`config.mk`:
```
export PLATFORM = ihp-sg13g2
export DESIGN_NAME = ili_spi_arbiter
export DESIGN_NICKNAME = d
export VERILOG_FILES = /design/src/rtl/ili_spi_pkg.sv /design/src/rtl/ili_rr_arb.sv /design/src/rtl/ili_spi_arbiter.sv
export SDC_FILE = /design/constraint.sdc
export NUM_CORES = 1
export LEC_CHECK = 0
export BUFFER_PORTS_ARGS = -buffer_cell sg13g2_buf_2
export CAP_MARGIN = 0
export CORE_ASPECT_RATIO = 0.75
export CORE_MARGIN = 20
export CORE_UTILIZATION = 50
export CTS_CLUSTER_DIAMETER = 120
export DETAILED_ROUTE_END_ITERATION = 6
export GPL_TIMING_DRIVEN = 0
export HOLD_SLACK_MARGIN = 0.12
export PLACE_DENSITY = 0.86
export REMOVE_ABC_BUFFERS = 1
export SETUP_SLACK_MARGIN = 0.4
export SYNTH_ARGS = -nofsm -noshare
export SYNTH_HDL_FRONTEND = slang
export SYNTH_SLANG_ARGS = --single-unit
```
`constraint.sdc`:
```
create_clock -name clk_i -period 1.2 [get_ports clk_i]
set_input_delay 0.18 -clock clk_i [delete_from_list [all_inputs] [get_ports clk_i]]
set_output_delay 0.18 -clock clk_i [all_outputs]
set_load 0.005 [all_outputs]
```
`src/rtl/ili_spi_pkg.sv`:
```
// Shared types and default timing for the ILI SPI engine arbiter.
package ili_spi_pkg;

  localparam int BYTE_W       = 8;
  localparam int N_REQ_DEF    = 2;
  localparam int CS_SETUP_DEF = 2;
  localparam int CS_HOLD_DEF  = 2;
  localparam int CS_GAP_DEF   = 4;
  localparam int TIMEOUT_DEF  = 1024;

  typedef enum logic [2:0] {
    ST_IDLE,
    ST_SETUP,
    ST_LOAD,
    ST_SEND,
    ST_WAIT,
    ST_HOLD,
    ST_GAP
  } st_e;

  function automatic int max3(input int a, input int b, input int c);
    int m;
    m = (a > b) ? a : b;
    return (m > c) ? m : c;
  endfunction

endpackage

```
`src/rtl/ili_rr_arb.sv`:
```
// Combinational round-robin pick: first request at or above the pointer, wrapping.
module ili_rr_arb
  import ili_spi_pkg::*;
#(
  parameter int N_REQ = N_REQ_DEF,
  parameter int IDX_W = 1
) (
  input  logic [N_REQ-1:0] req_i,
  input  logic [IDX_W-1:0] ptr_i,
  output logic [N_REQ-1:0] gnt_oh_o,
  output logic [IDX_W-1:0] gnt_idx_o,
  output logic             gnt_vld_o
);

  // scan upward from the pointer and keep the first hit
  always_comb begin
    int k;
    gnt_oh_o  = '0;
    gnt_idx_o = '0;
    gnt_vld_o = 1'b0;
    for (int i = 0; i < N_REQ; i++) begin
      k = int'(ptr_i) + i;
      if (k >= N_REQ) k = k - N_REQ;
      if (!gnt_vld_o && req_i[k]) begin
        gnt_vld_o   = 1'b1;
        gnt_idx_o   = IDX_W'(k);
        gnt_oh_o[k] = 1'b1;
      end
    end
  end

endmodule

```
`src/rtl/ili_spi_arbiter.sv`:
```
// Round-robin sharing of one SPI byte engine with CS framing and D/C control.
//
// state | meaning
// IDLE  | cs high, waiting for any requester
// SETUP | cs low, CS_SETUP cycles before first byte
// LOAD  | waiting for the granted requester's next byte
// SEND  | one-cycle send pulse to the engine
// WAIT  | waiting for the engine's done pulse
// HOLD  | cs still low for CS_HOLD cycles after last byte or abort
// GAP   | cs high for CS_GAP cycles before re-arbitrating
module ili_spi_arbiter
  import ili_spi_pkg::*;
#(
  parameter int N_REQ    = N_REQ_DEF,
  parameter int CS_SETUP = CS_SETUP_DEF,
  parameter int CS_HOLD  = CS_HOLD_DEF,
  parameter int CS_GAP   = CS_GAP_DEF,
  parameter int TIMEOUT  = TIMEOUT_DEF
) (
  input  logic                    clk_i,
  input  logic                    rst_ni,
  input  logic [N_REQ-1:0]        req_valid_i,
  input  logic [BYTE_W*N_REQ-1:0] req_data_i,
  input  logic [N_REQ-1:0]        req_dc_i,
  input  logic [N_REQ-1:0]        req_last_i,
  output logic [N_REQ-1:0]        req_ready_o,
  output logic [N_REQ-1:0]        grant_o,
  output logic [BYTE_W-1:0]       spi_data_o,
  output logic                    spi_dc_o,
  output logic                    spi_cs_o,
  output logic                    spi_send_o,
  input  logic                    spi_done_i,
  output logic                    busy_o,
  output logic                    err_timeout_o
);

  localparam int IDX_W = $clog2(N_REQ);
  localparam int CNT_W = $clog2(max3(CS_SETUP, CS_HOLD, CS_GAP)) + 1;
  localparam int TMO_W = $clog2(TIMEOUT) + 1;

  st_e               state_q, state_d;
  logic [N_REQ-1:0]  grant_q, grant_d;
  logic [IDX_W-1:0]  gidx_q, gidx_d;
  logic [IDX_W-1:0]  ptr_q, ptr_d;
  logic [CNT_W-1:0]  cnt_q, cnt_d;
  logic [TMO_W-1:0]  tmo_q, tmo_d;
  logic [BYTE_W-1:0] data_q, data_d;
  logic              dc_q, dc_d;
  logic              last_q, last_d;

  logic [N_REQ-1:0]  pick_oh;
  logic [IDX_W-1:0]  pick_idx;
  logic              pick_vld;
  logic              g_valid;
  logic [TMO_W-1:0]  tmo_inc;
  logic              tmo_hit;

  ili_rr_arb #(.N_REQ(N_REQ), .IDX_W(IDX_W)) u_rr_arb (
    .req_i     (req_valid_i),
    .ptr_i     (ptr_q),
    .gnt_oh_o  (pick_oh),
    .gnt_idx_o (pick_idx),
    .gnt_vld_o (pick_vld)
  );

  assign g_valid = |(req_valid_i & grant_q);
  // idle counter saturates so a long stall can never wrap back below the limit
  assign tmo_inc = (tmo_q >= TMO_W'(TIMEOUT)) ? tmo_q : tmo_q + TMO_W'(1);
  assign tmo_hit = (tmo_inc >= TMO_W'(TIMEOUT));

  // state, counters and datapath registers with synchronous active-low reset
  always_ff @(posedge clk_i) begin
    if (!rst_ni) begin
      state_q <= ST_IDLE;
      grant_q <= '0;
      gidx_q  <= '0;
      ptr_q   <= '0;
      cnt_q   <= '0;
      tmo_q   <= '0;
      data_q  <= '0;
      dc_q    <= 1'b0;
      last_q  <= 1'b0;
    end else begin
      state_q <= state_d;
      grant_q <= grant_d;
      gidx_q  <= gidx_d;
      ptr_q   <= ptr_d;
      cnt_q   <= cnt_d;
      tmo_q   <= tmo_d;
      data_q  <= data_d;
      dc_q    <= dc_d;
      last_q  <= last_d;
    end
  end

  // next-state, counter and byte-capture logic
  always_comb begin
    state_d = state_q;
    grant_d = grant_q;
    gidx_d  = gidx_q;
    ptr_d   = ptr_q;
    cnt_d   = cnt_q;
    tmo_d   = tmo_q;
    data_d  = data_q;
    dc_d    = dc_q;
    last_d  = last_q;
    case (state_q)
      ST_IDLE: begin
        cnt_d = '0;
        tmo_d = '0;
        if (pick_vld) begin
          grant_d = pick_oh;
          gidx_d  = pick_idx;
          state_d = ST_SETUP;
        end
      end
      ST_SETUP: begin
        if (cnt_q >= CNT_W'(CS_SETUP - 1)) begin
          cnt_d   = '0;
          state_d = ST_LOAD;
        end else begin
          cnt_d = cnt_q + CNT_W'(1);
        end
      end
      ST_LOAD: begin
        if (g_valid) begin
          data_d  = req_data_i[BYTE_W*int'(gidx_q) +: BYTE_W];
          dc_d    = req_dc_i[gidx_q];
          last_d  = req_last_i[gidx_q];
          tmo_d   = '0;
          state_d = ST_SEND;
        end else begin
          tmo_d = tmo_inc;
          if (tmo_hit) begin
            cnt_d   = '0;
            state_d = ST_HOLD;
          end
        end
      end
      ST_SEND: state_d = ST_WAIT;
      ST_WAIT: begin
        if (spi_done_i) begin
          cnt_d   = '0;
          state_d = last_q ? ST_HOLD : ST_LOAD;
        end
      end
      ST_HOLD: begin
        if (cnt_q >= CNT_W'(CS_HOLD - 1)) begin
          cnt_d   = '0;
          grant_d = '0;
          ptr_d   = (gidx_q == IDX_W'(N_REQ - 1)) ? '0 : gidx_q + IDX_W'(1);
          state_d = ST_GAP;
        end else begin
          cnt_d = cnt_q + CNT_W'(1);
        end
      end
      ST_GAP: begin
        if (cnt_q >= CNT_W'(CS_GAP - 1)) begin
          cnt_d   = '0;
          state_d = ST_IDLE;
        end else begin
          cnt_d = cnt_q + CNT_W'(1);
        end
      end
      default: state_d = ST_IDLE;
    endcase
  end

  // outputs decoded from the current state and granted requester
  always_comb begin
    busy_o        = (state_q != ST_IDLE);
    spi_cs_o      = (state_q == ST_IDLE) || (state_q == ST_GAP);
    spi_send_o    = (state_q == ST_SEND);
    grant_o       = grant_q;
    req_ready_o   = (state_q == ST_LOAD) ? (grant_q & req_valid_i) : '0;
    err_timeout_o = (state_q == ST_LOAD) && !g_valid && tmo_hit;
    spi_data_o    = data_q;
    spi_dc_o      = dc_q;
  end

endmodule
```
==> impl_metrics.tcl, run 1 <==
set metrics [dict create \
    status "complete, but fails checks" \
    violations "setup timing" \
    grt_pass1_vias 1843 \
    rr_endpoint "state_q[0]" \
    fp.dieArea_mm2 0.0147 \
    cpPeakStageDelay_ns 0.20 \
    io_pins 42 \
    clock_skew_ns 0.00820 \
    setup_viol_count_final 4 \
    fin_nets 380 \
    worst_slew_pin_slew_ns 0.219 \
    dp_hpwl_um 5270 \
    period_minus_slack_ns 1.25 \
    grt_util_all_layers_pct 7.57 \
    slew_violations 0 \
    port_buffers 41 \
    synthFlopType "dfrbpq_1" \
    core_mm2 0.00598 \
    gp_congestion 0.502 \
    clock_latency_ns 0.22 \
    clock-root-buffer "buf_4" \
    htreeDepth 3 \
    slew_headroom_pct 91.3 \
    required_ns 1.27 \
    wl_um 8330 \
    rrSetupSlack_ns -0.05 \
    yosys.cell_types.count 32 \
    drv_cap 0 \
    p_int_mw 2.60 \
    ir_drop_mv 6.43 \
    cts_buffers 9 \
    fin_ws_ns -0.0504 \
    ff2ff_path_depth 9 \
    fin_crit_sh_pct 104 \
    drtAntennaViolNets 0 \
    vias 2048 \
    power_density_mw_per_mm2 749 \
    start_util_pct 54.6 \
    crit_chain "buf_8 > buf_16 > buf_1 > nor2b_1 > or2_1 > a221oi_1 > buf_2 > nand4_1 > a21oi_1" \
    ys_seq_elements 30 \
    num_antenna_cells 0 \
    well_tap_count 0 \
    power_leakage_nw 110 \
    max_freq_ghz 0.800 \
    die_y_um 110 \
    power_frac_seq_pct 43.1 \
    grt_pass1_wl_um 12400 \
    fill_cells 225 \
    seq_area_frac_synth_pct 45.0 \
    synthesis.area_mm2 0.00327 \
    hp-class "in -> reg" \
    cpMaxStageDelayCell "dfrbpq_2" \
    cts_tree "done" \
    die_width_um 133 \
    setup_tns_ns -0.0782 \
    row_count 17 \
    switching_share_pct 28.4 \
    worst-path-max-fanout 5 \
    hold_viol_final 0 \
    cts.sinks 30 \
    start_kind "register" \
    synth_warnings 1 \
    final_layout_size_suffix_gt1_share_pct 34.4 \
    pre_cts_slack_ns -0.316 \
    net-switching-power_mw 1.03 \
    grt_max_degree 9 \
    r2r_start "state_q[2]" \
    clkPwrFrac_pct 14.5 \
    hold_path_depth 3 \
    worstSetupEndpointType "register" \
    drtPass1Iterations 4 \
    synthCells 215 \
    viasPerCell 5.77 \
    syn_area_per_cell_um2 15.2 \
    whs_endpoint "cnt_q[1]" \
    rsz0062_at_grt "true" \
    most-common-layout-cells "buf_2, buf_1, tiehi" \
    clockBufferDepth 2 \
    grt-ovfl-total 0 \
    holdCritStartpoint "rst_ni" \
    clk_pin_slew_ns 0.04 \
    fin_hold_ws_ns 0.152 \
    syn_to_final_growth_pct 48.4 \
    drv_fanout 0 \
    drc_errors 0 \
    antenna_found_initial 0 \
    pwr-share-comb_pct 42.4 \
    final_common_cell "buf_2" \
    first_iter_violations 152 \
    critical_path_class "reg -> reg" \
    cp.arrival_ns 1.32 \
    wl_per_cell_um 23.5 \
]
power groups by stage:
| stage | clock network, mW | registers [mW] | logic [mW] |
|---|---|---|---|
| after global placement | 0 | 1.66 | 0.701 |
| after floorplan | 0 | 1.62 | 0.524 |
| final | 0.527 | 1.56 | 1.54 |
| after global routing | 0.588 | 1.57 | 1.65 |
| after detailed placement | 0 | 1.56 | 0.918 |
| after CTS | 0.539 | 1.56 | 1.37 |
synth_stat cells, types with 4 or more instances:
cell type / count / area [um^2]
nor3_1: 18 / 163
nor2_1: 32 / 232
nand4_1: 5 / 54.4
a21oi_1: 15 / 136
nand2_1: 10 / 72.6
nand3_1: 5 / 45.4
o21ai_1: 15 / 136
and4_1: 4 / 58.1
mux2_1: 11 / 200
buf_1: 6 / 43.5
dfrbpq_1: 30 / 1470
nand2b_1: 4 / 36.3
nand3b_1: 5 / 63.5
a22oi_1: 5 / 54.2
nor2b_1: 15 / 136
inv_1: 11 / 59.9
timing repair:
item	CTS	global route
pin swaps	37	25
hold buffers	0	0
resized for setup	70	20
setup buffers	37	13
endpoints found under the hold margin	0	0
endpoints found under the setup margin	36	36
flip-flops by register name (all words and copies together), names as in the netlist:
signal / count
cnt_q: 2
gidx_q: 1
grant_o: 2
last_q: 1
ptr_q: 1
spi_data_o: 8
spi_dc_o: 1
state_q: 3
tmo_q: 11
how the worst max path moves through the flow:
stage	startpoint	endpoint	slack (ns)	depth (start not counted)
finish	state_q[2]	state_q[0]	-0.05	9
global route	state_q[0]	state_q[0]	-0.14	9
CTS	state_q[0]	err_timeout_o	0.02	7
detailed placement	state_q[2]	state_q[1]	-0.32	10
global placement	state_q[0]	spi_data_o[1]	-0.67	4
floorplan	state_q[0]	state_q[1]	-0.26	5
area by class of cell:
cell class	count	area, um^2	share of cell area (%)
clock inverters	2	10.9	0.224
clock buffers	9	131	2.69
multi-input cells	162	1790	37.0
flip-flops and latches	30	1480	30.5
tie cells	30	218	4.49
repair buffers	111	1150	23.8
inverters	11	61.7	1.27
critical path, delay by kind of cell, from the launching register on:
family | cells | cell delay (ns)
compound gates | 2 | 0.24
buf+inv | 4 | 0.35
flops | 1 | 0.20
simple gates | 3 | 0.31
stage by stage:
| stage | utilization (%) | instances | cell area [um^2] | total power, mW |
|---|---|---|---|---|
| finish | 81.0 | 355 | 4850 | 3.63 |
| global route | 81.0 | 355 | 4850 | 3.81 |
| CTS | 77.9 | 342 | 4660 | 3.47 |
| detailed placement | 64.8 | 294 | 3880 | 2.48 |
| global placement | 62.3 | 274 | 3730 | 2.36 |
| floorplan | - | 233 | 3360 | 2.15 |
kinds of logic (layout without fill, tap and decap cells):
kind of cell	count (synthesis)	in the layout	share of synthesized area, %
AND/OR/NAND/NOR	109	109	30.2
AO/OA/AOI/OAI	37	37	10.8
flip-flops	30	30	45.0
buffers and inverters	22	133	5.50
multiplexers	11	11	6.11
XOR/XNOR	5	5	2.22
other	1	30	0.222
layer usage:
| metal | part of all wire (%) | routed length [um] | global-route usage, % | up-vias |
|---|---|---|---|---|
| Metal5 | 0.42 | 35 | 0 | - |
| Metal4 | 11 | 894 | 0.128 | 2 |
| Metal3 | 35 | 2910 | 9.75 | 138 |
| Metal2 | 54 | 4500 | 21.9 | 893 |
| Metal1 | - | - | - | 1015 |
Note: power is estimated with default switching activity, not from simulation.
==> inputs of run 2 (changes only) <==
SETUP_SLACK_MARGIN = unset   (was 0.4)
==> run 2 against run 1 <==
Net effect:
- the run now ends clean
- utilization is 8.6 points lower
- largest power group unchanged
- critical path type is now reg -> out
- combinational power is 25% lower
- sequential share of layout area is 3.6 points higher
- highest routed layer is now Metal4
- clock skew hardly changed
- maximum frequency is 6.3% higher
- routed wire length is 13% lower
- clock power hardly changed
==> impl_metrics.tcl, run 2 (synthesis gave the netlist of run 1 again) <==
set metrics [dict create \
    core_mm2 0.00598 \
    well_tap_count 0 \
    worst_slew_pin_slew_ns 0.222 \
    largest_reg_flops 11 \
    viasPerCell 5.59 \
    syn_to_final_growth_pct 32.6 \
    cts.sinks 30 \
    critPathTopFamily "simple AND/OR/NAND/NOR gates" \
    first_iter_violations 119 \
    setup_tns_ns 0 \
    net-switching-power_uw 914 \
    die_y_um 110 \
    row_count 17 \
    gp_congestion 0.502 \
    final_common_cell "buf_2" \
    fin_area_mm2 0.00433 \
    clk_pin_slew_ns 0.04 \
    grt_util_all_layers_pct 6.71 \
    cts_buffers 9 \
    cts_tree "done" \
    worstSetupEndpointType "output port" \
    antenna_found_initial 0 \
    crit_chain "a22oi_1 > nand3_1 > nor2_1 > buf_2" \
    dpl_cell_area_mm2 0.00388 \
    htreeDepth 3 \
    ir_drop_mv 6.58 \
    port_buffers 41 \
    slew_violations 0 \
    hp-class "in -> reg" \
    most-common-layout-cells "buf_2, buf_1, nor2_1, tiehi, dfrbpq_1" \
    grt_max_degree 9 \
    p_int_mw 2.36 \
    cp.arrival_ns 1.00 \
    status "completed" \
    drv_cap 0 \
    power_density_mw_per_mm2 756 \
    setup_viol_count_final 0 \
    clock_skew_ns 0.00776 \
    fp.dieArea_mm2 0.0147 \
    start_util_pct 54.6 \
    start_kind "register" \
    wl_um 7230 \
    wl_per_cell_um 22.0 \
    critical_path_class "reg -> out" \
    required_ns 1.02 \
    period_minus_slack_ns 1.18 \
    largest-register "tmo_q" \
    max_freq_ghz 0.850 \
    clock_latency_ns 0.22 \
    num_antenna_cells 0 \
    rsz0062_at_grt "true" \
    cpMaxStageDelayCell "dfrbpq_1" \
    power_leakage_nw 125 \
    clockBufferDepth 2 \
    die_width_um 133 \
    grt-ovfl-total 0 \
    fin_nets 354 \
    drtPass1Iterations 4 \
    drtAntennaViolNets 0 \
    final_layout_size_suffix_gt1_share_pct 24.0 \
    crit_buf_inv 1 \
    vias 1838 \
    power_frac_seq_pct 48.8 \
    dp_hpwl_um 5270 \
    drv_fanout 0 \
    clock-root-buffer "buf_4" \
    fin_crit_sh_pct 98.1 \
    grt_pass1_wl_um 10900 \
    switching_share_pct 27.9 \
    clkPwrFrac_pct 16.1 \
    io_pins 42 \
    drc_errors 0 \
    cpPeakStageDelay_ns 0.22 \
    grt_pass1_vias 1726 \
    worst-path-max-fanout 5 \
    pwr-share-comb_pct 35.1 \
    hold_viol_final 0 \
    slew_headroom_pct 91.1 \
]
run 2: changes by cell type in the layout (fill, tap and decap cells not counted), sizes merged:
cell | previous run | this run
buf | 120 | 94
run 2: worst paths after layout:
path,from,to,slack (ns),cells past startpoint
max,grant_o[0],err_timeout_o,0.02,4
min,rst_ni,ptr_q,0.15,2
max reg2reg,state_q[2],state_q[0],0.04,8
min reg2reg,spi_data_o[6],spi_data_o[6],0.31,2
run 2: final cells by class:
class,instances,area [um^2]
Fill cell,289,1650
Timing Repair Buffer,85,784
Sequential cell,30,1480
Clock inverter,2,10.9
Clock buffer,9,131
Multi-Input combinational cell,162,1650
Inverter,11,59.9
Tie cell,30,218
run 2: metal layers:
metal | wire length, um | part of all wire [%] | global-route usage [%] | vias to the layer above
Metal1 | - | - | - | 959
Metal2 | 4250 | 59 | 18.4 | 815
Metal3 | 2700 | 37 | 9.39 | 64
Metal4 | 289 | 4.0 | 0.256 | 0
Metal5 | 0 | 0 | 0 | -
run 2: stage by stage:
step,power (mW),hold WS [ns],setup slack [ns],utilization [%],instances
after global placement,2.36,0.294,-0.673,62.3,274
after detailed placement,2.48,0.297,-0.316,64.8,294
final,3.28,0.148,0.0233,72.4,329
after floorplan,2.15,0.267,-0.264,-,233
after global routing,3.43,0.129,-0.0529,72.4,329
after CTS,3.18,0.137,0.00703,70.3,317
run 2: timing repair:
item                                    CTS  global route
resized for setup                        23            13
hold buffers                              0             0
endpoints found under the setup margin   29            25
setup buffers                            13            14
pin swaps                                 6            11
run 2: worst register-to-register path, delay by kind of cell, from the launching register on:
family          cells  stage delay (ns)
compound gates      2             0.22
flops               1             0.22
simple gates        3             0.30
buf+inv             3             0.31
run 2: power groups by stage:
stage,Clock (mW),Sequential (mW),Combinational [mW]
3_3_place_gp,0,1.66,0.701
3_5_place_dp,0,1.56,0.918
5_1_grt,0.587,1.61,1.24
2_1_floorplan,0,1.62,0.524
6_report,0.526,1.60,1.15
4_1_cts,0.539,1.58,1.06
==> inputs of run 3 (changes only) <==
ABC_AREA = 1   (was unset)
PLACE_DENSITY = 0.87   (was 0.86)
==> run 3 against run 2 <==
Net effect:
- critical path depth is 4 higher
- cell area is 4.3% lower
- via count is 4.5% lower
- highest routed layer is now Metal5
- non-clock buffer count is 10 lower
- combinational power hardly changed
- largest cell class is now registers
- the flow now finishes with violations (setup timing)
- maximum frequency is 9.2% lower
- area after synthesis is 6.7% lower
- die area is 4.5% lower
==> impl_metrics.tcl, run 3 <==
set metrics [dict create \
    clk_pin_slew_ns 0.04 \
    fin_crit_sh_pct 108 \
    final_layout_size_suffix_gt1_share_pct 27.2 \
    synthCells 216 \
    syn_area_per_cell_um2 14.1 \
    yosysMostFrequentCell "a21oi_1" \
    final_common_cell "buf_2" \
    syn_to_final_growth_pct 36.0 \
    status "complete, but fails checks" \
    setup_viol_count_final 5 \
    multi_input_area_mm2 0.00141 \
    total_power_mw 3.32 \
    synth_comb_area_leader "simple AND/OR/NAND/NOR gates" \
    grt_max_degree 9 \
    grt-ovfl-total 0 \
    die_width_um 130 \
    synthFlopType "dfrbpq_1" \
    cts_tree "done" \
    htreeDepth 3 \
    synth_xor_area_share_pct 0.476 \
    clock_skew_ns 0.00654 \
    drv_cap 0 \
    cp.arrival_ns 1.12 \
    grt_pass1_vias 1732 \
    clock_latency_ns 0.22 \
    required_ns 1.02 \
    max_freq_ghz 0.772 \
    wl_per_cell_um 21.7 \
    seq_area_frac_synth_pct 48.2 \
    drv_fanout 0 \
    dp_hpwl_um 4970 \
    num_antenna_cells 0 \
    ir_drop_mv 7.63 \
    gp_congestion 0.507 \
    first_iter_violations 128 \
    synth_mux_area_share_pct 0 \
    well_tap_count 0 \
    viasPerCell 5.42 \
    synth_top_area_cell "dfrbpq_1" \
    drc_errors 0 \
    fin_ws_ns -0.0959 \
    port_buffers 41 \
    grt_util_all_layers_pct 7.04 \
    worstSetupEndpointType "output port" \
    holdBufCountCts 0 \
    io_pins 42 \
    cts_buffers 9 \
    antenna_found_initial 0 \
    largest_reg_flops 11 \
    holdCritStartpoint "rst_ni" \
    clockBufferDepth 2 \
    clock-root-buffer "buf_4" \
    largest-register "tmo_q" \
    ys_top_cells_by_area "dfrbpq_1, a21oi_1, nand2_1" \
    yosys.cell_types.count 25 \
    synth_compound_area_share_pct 15.4 \
    synthesis.area_mm2 0.00305 \
    slew_violations 0 \
    row_count 17 \
    period_minus_slack_ns 1.30 \
    startpoint "tmo_q[10]" \
    start_util_pct 52.9 \
    drtPass1Iterations 4 \
    wl_um 7020 \
    fp.dieArea_mm2 0.0140 \
    vias 1755 \
    power_density_mw_per_mm2 800 \
    hold_viol_final 0 \
    grt_pass1_wl_um 10700 \
    fill_cells 277 \
    regArea_mm2 0.00148 \
    cts.sinks 30 \
    start_kind "register" \
    rsz0062_at_grt "true" \
    worst_slew_pin_slew_ns 0.417 \
    fin_nets 349 \
    ys_seq_elements 30 \
    synth_commonest_cells "a21oi_1, dfrbpq_1, nand2_1, inv_1, nor2_1" \
    synth.top_cell.area_share_pct 48.2 \
    r2r_start "tmo_q[10]" \
    power_leakage_nw 126 \
    critical_path_class "reg -> out" \
    hp-class "in -> reg" \
    synthSimpleGateAreaFrac_pct 29.3 \
    most-common-layout-cells "buf_2, a21oi_1, tiehi" \
    synth_warnings 1 \
    core_mm2 0.00577 \
    setup_tns_ns -0.145 \
    violations "setup timing" \
    worst-path-max-fanout 2 \
    slew_headroom_pct 83.4 \
    drtAntennaViolNets 0 \
    die_y_um 108 \
]
-- run 3: cell types whose count changed in the layout (fill, tap and decap cells not counted), sizes merged, moves of 3 or more --
cell,delta
nand2,+20
a21oi,+18
inv,+13
mux2,-11
nor2,-11
buf,-10
nor3,-8
nand3,+7
and4,-4
nand3b,-4
a22oi,-3
-- run 3: repair_timing --
action	in CTS	in global routing
gates resized for setup	26	12
setup endpoints to repair	29	18
setup buffers	11	12
cloned	0	0
pin swaps	8	10
-- run 3: where the power goes --
part / internal [mW] / total (mW) / switching [mW]
clock network: 0.279 / 0.522 / 0.243
logic: 0.515 / 1.18 / 0.666
registers: 1.54 / 1.61 / 0.0696
-- run 3: layout make-up --
cell class	instances	area share [%]
Inverter	24	3.81
Timing Repair Buffer	75	17.9
Multi-Input combinational cell	154	34.0
Tie cell	30	5.25
Sequential cell	30	35.7
Clock inverter	2	0.262
Clock buffer	9	3.15
-- run 3: critical path: stages (launching register included) --
cell      delay (ns)
dfrbpq_2        0.21
inv_8           0.03
nand3_1         0.12
nor3_2          0.12
nand4_1         0.16
nand2_1         0.09
nand2_2         0.08
inv_2           0.03
buf_2           0.07
-- run 3: routing by layer --
metal,GRT usage (%),vias up,routed length [um]
Metal5,0,-,36
Metal4,0,4,360
Metal3,10.1,65,2720
Metal2,19.7,760,3910
Metal1,-,926,-
-- run 3: through the flow --
stage	utilization [%]	hold slack [ns]	worst slack, ns	instance area, um^2	cells
2_1_floorplan	-	0.266	0.00329	3210	238
3_3_place_gp	62.1	0.295	-0.245	3580	279
3_5_place_dp	63.7	0.304	-0.410	3680	292
4_1_cts	69.4	0.156	-0.0989	4000	314
5_1_grt	71.9	0.154	-0.213	4150	324
6_report	71.9	0.168	-0.0959	4150	324
-- run 3: cell families after synthesis --
logic type             after synthesis
other                                1
AND/OR/NAND/NOR                    102
AO/OA/AOI/OAI                       51
XOR/XNOR                             1
flip-flops                          30
buffers and inverters               31
-- run 3: path summary, 6_finish.rpt --
check	end	slack, ns	cells after the start
hold / removal	spi_data_o[5]	0.17	3
setup / recovery	err_timeout_o	-0.1	8
setup reg to reg	cnt_q[0]	-0.02	9
hold reg to reg	tmo_q[4]	0.31	2
